**src/rtl/intf_pkg.sv**
```systemverilog
// Shared definitions for the line-to-frame demultiplexer: framing state
// encoding, error counter width and legal DEMUX range.
package intf_pkg;

    localparam logic [1:0] ST_HUNT = 2'd0;
    localparam logic [1:0] ST_PRE  = 2'd1;
    localparam logic [1:0] ST_SYNC = 2'd2;

    typedef enum logic [1:0] {
        S_HUNT = ST_HUNT,
        S_PRE  = ST_PRE,
        S_SYNC = ST_SYNC
    } state_e;

    localparam int ERRW      = 16;
    localparam int DEMUX_MIN = 2;
    localparam int DEMUX_MAX = 16;

endpackage

```
**src/rtl/intf_demux_sync_if.sv**
```systemverilog
// Receive-side bus of the demultiplexer: line words in, assembled frames out.
// ovld is a one-cycle strobe with no backpressure: odat is valid only in the cycle ovld is high.
interface intf_demux_sync_if #(
    parameter int LINEBIT = 12,
    parameter int DEMUX   = 6
);

    localparam int DATABIT = DEMUX * LINEBIT;

    logic [LINEBIT-1:0]          idat;
    logic                        isyn;
    logic                        iclrerr;
    logic [DATABIT-1:0]          odat;
    logic                        ovld;
    logic                        olock;
    logic                        oslip;
    logic [intf_pkg::ERRW-1:0]   oerrcnt;

    modport master (
        output idat, isyn, iclrerr,
        input  odat, ovld, olock, oslip, oerrcnt
    );

    modport slave (
        input  idat, isyn, iclrerr,
        output odat, ovld, olock, oslip, oerrcnt
    );

endinterface

```
**src/rtl/intf_sync_fsm.sv**
```systemverilog
// Framing state machine: hunt/presync/sync with a flywheel, slip detection
// and a saturating sync error counter.
module intf_sync_fsm
    import intf_pkg::*;
#(
    parameter int CNTW    = 4,
    parameter int LOCKCNT = 2,
    parameter int LOSSCNT = 3
) (
    input  logic            iclk,
    input  logic            rst,
    input  logic            isyn_i,
    input  logic [CNTW-1:0] cntph_i,
    input  logic            iclrerr_i,
    output state_e          state_o,
    output logic            lock_o,
    output logic            slip_o,
    output logic [ERRW-1:0] errcnt_o
);

    localparam logic [2:0] LOCK_N = 3'(LOCKCNT);
    localparam logic [2:0] LOSS_N = 3'(LOSSCNT);

    state_e          state_q;
    logic [2:0]      good_q;
    logic [2:0]      bad_q;
    logic            lock_q;
    logic            slip_q;
    logic [ERRW-1:0] errcnt_q;

    logic boundary, good_syn, miss_syn, mis_syn, err_evt;

    always_comb begin
        boundary = (cntph_i == '0);
        good_syn = isyn_i && boundary;
        miss_syn = !isyn_i && boundary;
        mis_syn  = isyn_i && !boundary;
        err_evt  = (state_q == S_SYNC) && (miss_syn || mis_syn);
    end

    always_ff @(posedge iclk or posedge rst) begin
        if (rst) begin
            state_q  <= S_HUNT;
            good_q   <= '0;
            bad_q    <= '0;
            lock_q   <= 1'b0;
            slip_q   <= 1'b0;
            errcnt_q <= '0;
        end else begin
            slip_q <= 1'b0;
            case (state_q)
                S_HUNT: begin
                    if (isyn_i) begin
                        good_q <= 3'd1;
                        bad_q  <= '0;
                        if (LOCKCNT == 1) begin
                            state_q <= S_SYNC;
                            lock_q  <= 1'b1;
                        end else begin
                            state_q <= S_PRE;
                        end
                    end
                end
                S_PRE: begin
                    if (good_syn) begin
                        good_q <= good_q + 3'd1;
                        if (good_q + 3'd1 == LOCK_N) begin
                            state_q <= S_SYNC;
                            lock_q  <= 1'b1;
                            bad_q   <= '0;
                        end
                    end else if (mis_syn) begin
                        good_q <= 3'd1;
                        slip_q <= 1'b1;
                    end else if (miss_syn) begin
                        state_q <= S_HUNT;
                        good_q  <= '0;
                    end
                end
                S_SYNC: begin
                    if (good_syn) begin
                        bad_q <= '0;
                    end else if (miss_syn || mis_syn) begin
                        slip_q <= mis_syn;
                        // Flywheel: only LOSSCNT consecutive bad boundaries drop the lock.
                        if (bad_q + 3'd1 == LOSS_N) begin
                            state_q <= S_HUNT;
                            lock_q  <= 1'b0;
                            bad_q   <= '0;
                            good_q  <= '0;
                        end else begin
                            bad_q <= bad_q + 3'd1;
                        end
                    end
                end
                default: begin
                    state_q <= S_HUNT;
                    lock_q  <= 1'b0;
                end
            endcase

            if (iclrerr_i) begin
                errcnt_q <= '0;
            end else if (err_evt && (errcnt_q != '1)) begin
                errcnt_q <= errcnt_q + ERRW'(1);
            end
        end
    end

    assign state_o  = state_q;
    assign lock_o   = lock_q;
    assign slip_o   = slip_q;
    assign errcnt_o = errcnt_q;

endmodule

```
**src/rtl/intf_demux_sync.sv**
```systemverilog
// Line-to-parallel demultiplexer: gathers DEMUX line words into one frame,
// aligned by the sync strobe and gated by the framing state machine.
module intf_demux_sync
    import intf_pkg::*;
#(
    parameter int LINEBIT = 12,
    parameter int DEMUX   = 6,
    parameter int CNTW    = 4,
    parameter int LOCKCNT = 2,
    parameter int LOSSCNT = 3,
    parameter int ORDER   = 0,
    parameter int DATABIT = DEMUX * LINEBIT
) (
    input logic              iclk,
    input logic              rst,
    intf_demux_sync_if.slave bus
);

    localparam logic [CNTW-1:0] PH_LAST = CNTW'(DEMUX - 1);

    logic [CNTW-1:0]            cntph_q, cntph_d;
    logic [DATABIT-LINEBIT-1:0] shf_q;
    logic [DATABIT-1:0]         dacap, frame_w, odat_q;
    logic                       ovld_q, latch_en;

    state_e          fsm_state;
    logic            fsm_lock, fsm_slip;
    logic [ERRW-1:0] fsm_errcnt;

    always_comb begin
        cntph_d = cntph_q + CNTW'(1);
        if (bus.isyn) begin
            cntph_d = CNTW'(1);
        end else if (cntph_q == PH_LAST) begin
            cntph_d = '0;
        end
    end

    // Oldest word sits in the MSBs, the word arriving this cycle in the LSBs.
    assign dacap = {shf_q, bus.idat};

    always_comb begin
        frame_w = dacap;
        if (ORDER != 0) begin
            for (int k = 0; k < DEMUX; k++) begin
                frame_w[k*LINEBIT +: LINEBIT] = dacap[(DEMUX-1-k)*LINEBIT +: LINEBIT];
            end
        end
    end

    // A sync on the last phase cuts the frame short, so it never latches.
    assign latch_en = (fsm_state == S_SYNC) && (cntph_q == PH_LAST) && !bus.isyn;

    always_ff @(posedge iclk or posedge rst) begin
        if (rst) begin
            cntph_q <= '0;
            shf_q   <= '0;
            odat_q  <= '0;
            ovld_q  <= 1'b0;
        end else begin
            cntph_q <= cntph_d;
            shf_q   <= dacap[DATABIT-LINEBIT-1:0];
            ovld_q  <= latch_en;
            if (latch_en) begin
                odat_q <= frame_w;
            end
        end
    end

    intf_sync_fsm #(
        .CNTW    (CNTW),
        .LOCKCNT (LOCKCNT),
        .LOSSCNT (LOSSCNT)
    ) u_fsm (
        .iclk      (iclk),
        .rst       (rst),
        .isyn_i    (bus.isyn),
        .cntph_i   (cntph_q),
        .iclrerr_i (bus.iclrerr),
        .state_o   (fsm_state),
        .lock_o    (fsm_lock),
        .slip_o    (fsm_slip),
        .errcnt_o  (fsm_errcnt)
    );

    assign bus.odat    = odat_q;
    assign bus.ovld    = ovld_q;
    assign bus.olock   = fsm_lock;
    assign bus.oslip   = fsm_slip;
    assign bus.oerrcnt = fsm_errcnt;

endmodule

```
**src/flat_wrapper.sv**
```systemverilog
// flat-port wrapper written by rule: the top's interface ports become plain ports
module intf_demux_sync_flat import intf_pkg::*;
#(
    parameter int LINEBIT = 12,
    parameter int DEMUX   = 6,
    parameter int CNTW    = 4,
    parameter int LOCKCNT = 2,
    parameter int LOSSCNT = 3,
    parameter int ORDER   = 0,
    parameter int DATABIT = DEMUX * LINEBIT
)
  (iclk, rst, bus_idat, bus_isyn, bus_iclrerr, bus_odat, bus_ovld, bus_olock, bus_oslip, bus_oerrcnt);
  intf_demux_sync_if #(.LINEBIT(LINEBIT), .DEMUX(DEMUX)) bus_i ();
  input logic iclk;
  input logic rst;
  input wire logic [$bits(bus_i.idat)-1:0] bus_idat;
  input wire logic [$bits(bus_i.isyn)-1:0] bus_isyn;
  input wire logic [$bits(bus_i.iclrerr)-1:0] bus_iclrerr;
  output wire logic [$bits(bus_i.odat)-1:0] bus_odat;
  output wire logic [$bits(bus_i.ovld)-1:0] bus_ovld;
  output wire logic [$bits(bus_i.olock)-1:0] bus_olock;
  output wire logic [$bits(bus_i.oslip)-1:0] bus_oslip;
  output wire logic [$bits(bus_i.oerrcnt)-1:0] bus_oerrcnt;
  assign bus_i.idat = bus_idat;
  assign bus_i.isyn = bus_isyn;
  assign bus_i.iclrerr = bus_iclrerr;
  assign bus_odat = bus_i.odat;
  assign bus_ovld = bus_i.ovld;
  assign bus_olock = bus_i.olock;
  assign bus_oslip = bus_i.oslip;
  assign bus_oerrcnt = bus_i.oerrcnt;
  intf_demux_sync #(.LINEBIT(LINEBIT), .DEMUX(DEMUX), .CNTW(CNTW), .LOCKCNT(LOCKCNT), .LOSSCNT(LOSSCNT), .ORDER(ORDER), .DATABIT(DATABIT)) u_core (.iclk(iclk), .rst(rst), .bus(bus_i));
endmodule
```
**config.mk**
```make
export PLATFORM = asap7
export DESIGN_NAME = intf_demux_sync_flat
export DESIGN_NICKNAME = d
export VERILOG_FILES = /design/src/rtl/intf_pkg.sv /design/src/rtl/intf_demux_sync_if.sv /design/src/rtl/intf_sync_fsm.sv /design/src/rtl/intf_demux_sync.sv /design/src/flat_wrapper.sv
export SDC_FILE = /design/constraint.sdc
export NUM_CORES = 1
export LEC_CHECK = 0
export ABC_CLOCK_PERIOD_IN_PS = 1185
export BUFFER_PORTS_ARGS = -buffer_cell BUFx2_ASAP7_75t_R
export CAP_MARGIN = 15
export CORE_ASPECT_RATIO = 1.1
export CORE_MARGIN = 1.2
export CORE_UTILIZATION = 55
export CORNER = WC
export CTS_CLUSTER_DIAMETER = 10
export DETAILED_ROUTE_END_ITERATION = 10
export GPL_TIMING_DRIVEN = 1
export PLACE_DENSITY = 0.87
export SLEW_MARGIN = 40
export SYNTH_ARGS = -nofsm -noshare
export SYNTH_HDL_FRONTEND = slang
export SYNTH_SLANG_ARGS = --single-unit
```
**constraint.sdc**
```tcl
# times in ps, capacitances in fF
create_clock -name iclk -period 1185 [get_ports iclk]
set_input_delay 118.5 -clock iclk [delete_from_list [all_inputs] [get_ports iclk]]
set_output_delay 118.5 -clock iclk [all_outputs]
set_load 1 [all_outputs]
```
==> metrics.cfg <==
[run_status]
status = completed

[worst_setup_path]
critical_path.slowest_cell = DFFASRHQNx1
crit_type = reg2reg
cp.buffers_inverters = 4
crit_path_frequent_cell = NAND2x1
cp_data_arrival_time_ps = 762
cp_max_fo = 48
max_stage_delay_ps = 114
crit_required_ps = 1274
path_cells = INVx1, NAND2x1, OR3x1, INVx6, BUFx16f, BUFx4, NAND2x1, OA21x2
start_kind = flip-flop
crit_family = buffers and inverters
end_kind = flip-flop

[yosys]
yosys.area.top_type_share_pct = 63.4
synth-async-reset-ratio_pct = 100
synth_seq_cells = 163
syn_inst = 609
ys_types = 31
synth_top_area_cell = DFFASRHQNx1
synthesis.area_sq_um = 97.4
ys_warn_count = 1
syn_avg_cell_area_sq_um = 0.160
ys.flop_type = DFFASRHQNx1
synthTopCellsByCount = 163 x DFFASRHQNx1, 156 x INVx1, 76 x OA21x2
yosysSeqAreaShare_pct = 63.4
yosysMostFrequentCell = DFFASRHQNx1
synth_area_leaders = DFFASRHQNx1 63%, OA21x2 8.0%, INVx1 7.0%

[clocking]
cts_buffers = 17
cts_tree = done
cts-root-buf = BUFx4
insertion_delay_ps = 123
cts.sink_count = 163
clk_path_buf_depth = 2
ctsHtreeMaxLevel = 4
path_clk_slew_ps = 25

[floorplan]
fp.coreArea_sq_um = 174
pin_count = 107
num_rows = 51
die_y_um = 16.4
initial_core_util_pct = 56.0
fp.dieW_um = 15.1
die-area_sq_um = 247

[routing]
dr.pass1.iters = 4
drtIter0Drc = 172
vias = 5934
wl_um = 1560
ant_nets = 0
drc_errors = 0
routedWlPerCell_um = 1.55
via_per_inst = 5.92

[grt]
grt_pass1_wl_um = 2540
grt_pass1_vias = 5508
grt_use_total_pct = 7.94
grt_max_degree = 64
overflow = 0

[power]
power.density_nw_per_um2 = 2360
power.total_mw = 0.283
leakagePower_nw = 1070
vdd_drop_max_mv = 1.27

[timing]
setup_viol = 0
slew-limit-headroom_pct = 44.3
maxSlewViolCount = 0
finalCritPeriodShare_pct = 56.8
fin_setup_tns_ps = 0
skew_ps = 8.37
max_freq_ghz = 1.49
hold_ws_ps = 13.8
hold_violations = 0
rsz0062_at_grt = no
period_needed_ps = 673
tightest_slew_ps = 178

[job]
max_cap_violations = 0

[finish]
multi_input_area_sq_um = 25.7
fin_nets = 904
regArea_sq_um = 61.8
syn2layout_area_growth_pct = 23.3
drive_gt1_share_pct = 30.6
antenna_cells = 0
filler_cell_count = 855
stdcell_count = 1002

[min_path]
hp-class = in2reg

[placed_design]
dp_cells = 957
place_congestion = 0.542
dpl.hpwl_um = 1130
portBuffers = 106

layout make-up:
cell class,count,share of cell area (%)
sequential,163,51.5
inverter,157,5.83
multi-input combinational,261,21.4
tap,102,2.48
clock inverter,12,1.49
timing repair buffer,125,8.27
clock buffer,19,3.12
tie,163,5.94
cell usage in the layout, fill, tap and decap left out, types with 14 or more instances in the layout:
| cell type | instances |
|---|---|
| AO21x1 | 18 |
| BUFx10 | 17 |
| BUFx2 | 118 |
| DFFASRHQNx1 | 163 |
| INVx1 | 155 |
| NAND2x1 | 67 |
| OA21x2 | 76 |
| OR2x2 | 14 |
| OR3x1 | 14 |
| TIEHIx1 | 163 |
through the flow:
step                      area [sq um]  setup WS (ps)  util, %
after floorplan                    104            285        -
after global placement             113            459     64.7
after detailed placement           113            506     65.1
after CTS                          120            528     68.8
after global routing               120            496     69.0
final                              120            512     69.0
power breakdown:
group / internal (mW) / leakage [nW] / switching (mW) / total [mW]
sequential: 0.118 / 389 / 0.00699 / 0.125
combinational: 0.0257 / 587 / 0.0254 / 0.0517
clock: 0.0562 / 96.6 / 0.0499 / 0.106
logic make-up (layout without fill, tap and decap cells):
kind of cell | Yosys count | in the layout | share of synthesized area [%]
other | 1 | 163 | 0.0449
DFF | 163 | 163 | 63.4
buffers and inverters | 184 | 313 | 10.1
xor gates and xnor gates | 8 | 8 | 1.32
and+or+nand+nor | 139 | 139 | 12.8
AOI/OAI and AO/OA | 114 | 114 | 12.3
per-layer routing:
layer	up-vias	GRT usage, %	routed length (um)
M7	-	0	0
M6	0	0	0
M5	0	2.53	54
M4	71	3.28	169
M3	363	16.6	810
M2	3266	16.6	520
M1	2234	-	-
flip-flops by register name, indices dropped and copies added (netlist names):
name                   cells
u_core.u_fsm.lock_o        1
u_core.u_fsm.state_o       2
u_core.u_fsm.good_q        3
u_core.u_fsm.slip_o        1
u_core.u_fsm.errcnt_o     16
u_core.cntph_q             4
u_core.bus.ovld            1
u_core.shf_q              60
u_core.u_fsm.bad_q         3
u_core.bus.odat           72
timing repair:
item	in CTS	in global routing
hold endpoints to repair	12	0
hold buffers	12	0
setup buffers	0	0
resized for setup	0	0
path summary, 6_finish.rpt:
path	startpoint	end	slack, ps	cells after the start
setup / recovery	u_core.u_fsm.state_o[1]$_DFFE_PP0P_	u_core.bus.odat[16]$_DFFE_PP0P_	512	8
hold reg to reg	u_core.shf_q[36]$_DFF_PP0_	u_core.shf_q[48]$_DFF_PP0_	71	1
max in group asynchronous	rst	u_core.shf_q[28]$_DFF_PP0_	910	5
min in group asynchronous	rst	u_core.u_fsm.errcnt_o[5]$_DFFE_PP0P_	36	2
setup reg to reg	u_core.u_fsm.state_o[1]$_DFFE_PP0P_	u_core.bus.odat[16]$_DFFE_PP0P_	512	8
hold / removal	bus_iclrerr	u_core.u_fsm.errcnt_o[15]$_DFFE_PP0P_	14	2
Note: power is estimated with default switching activity, not from simulation.
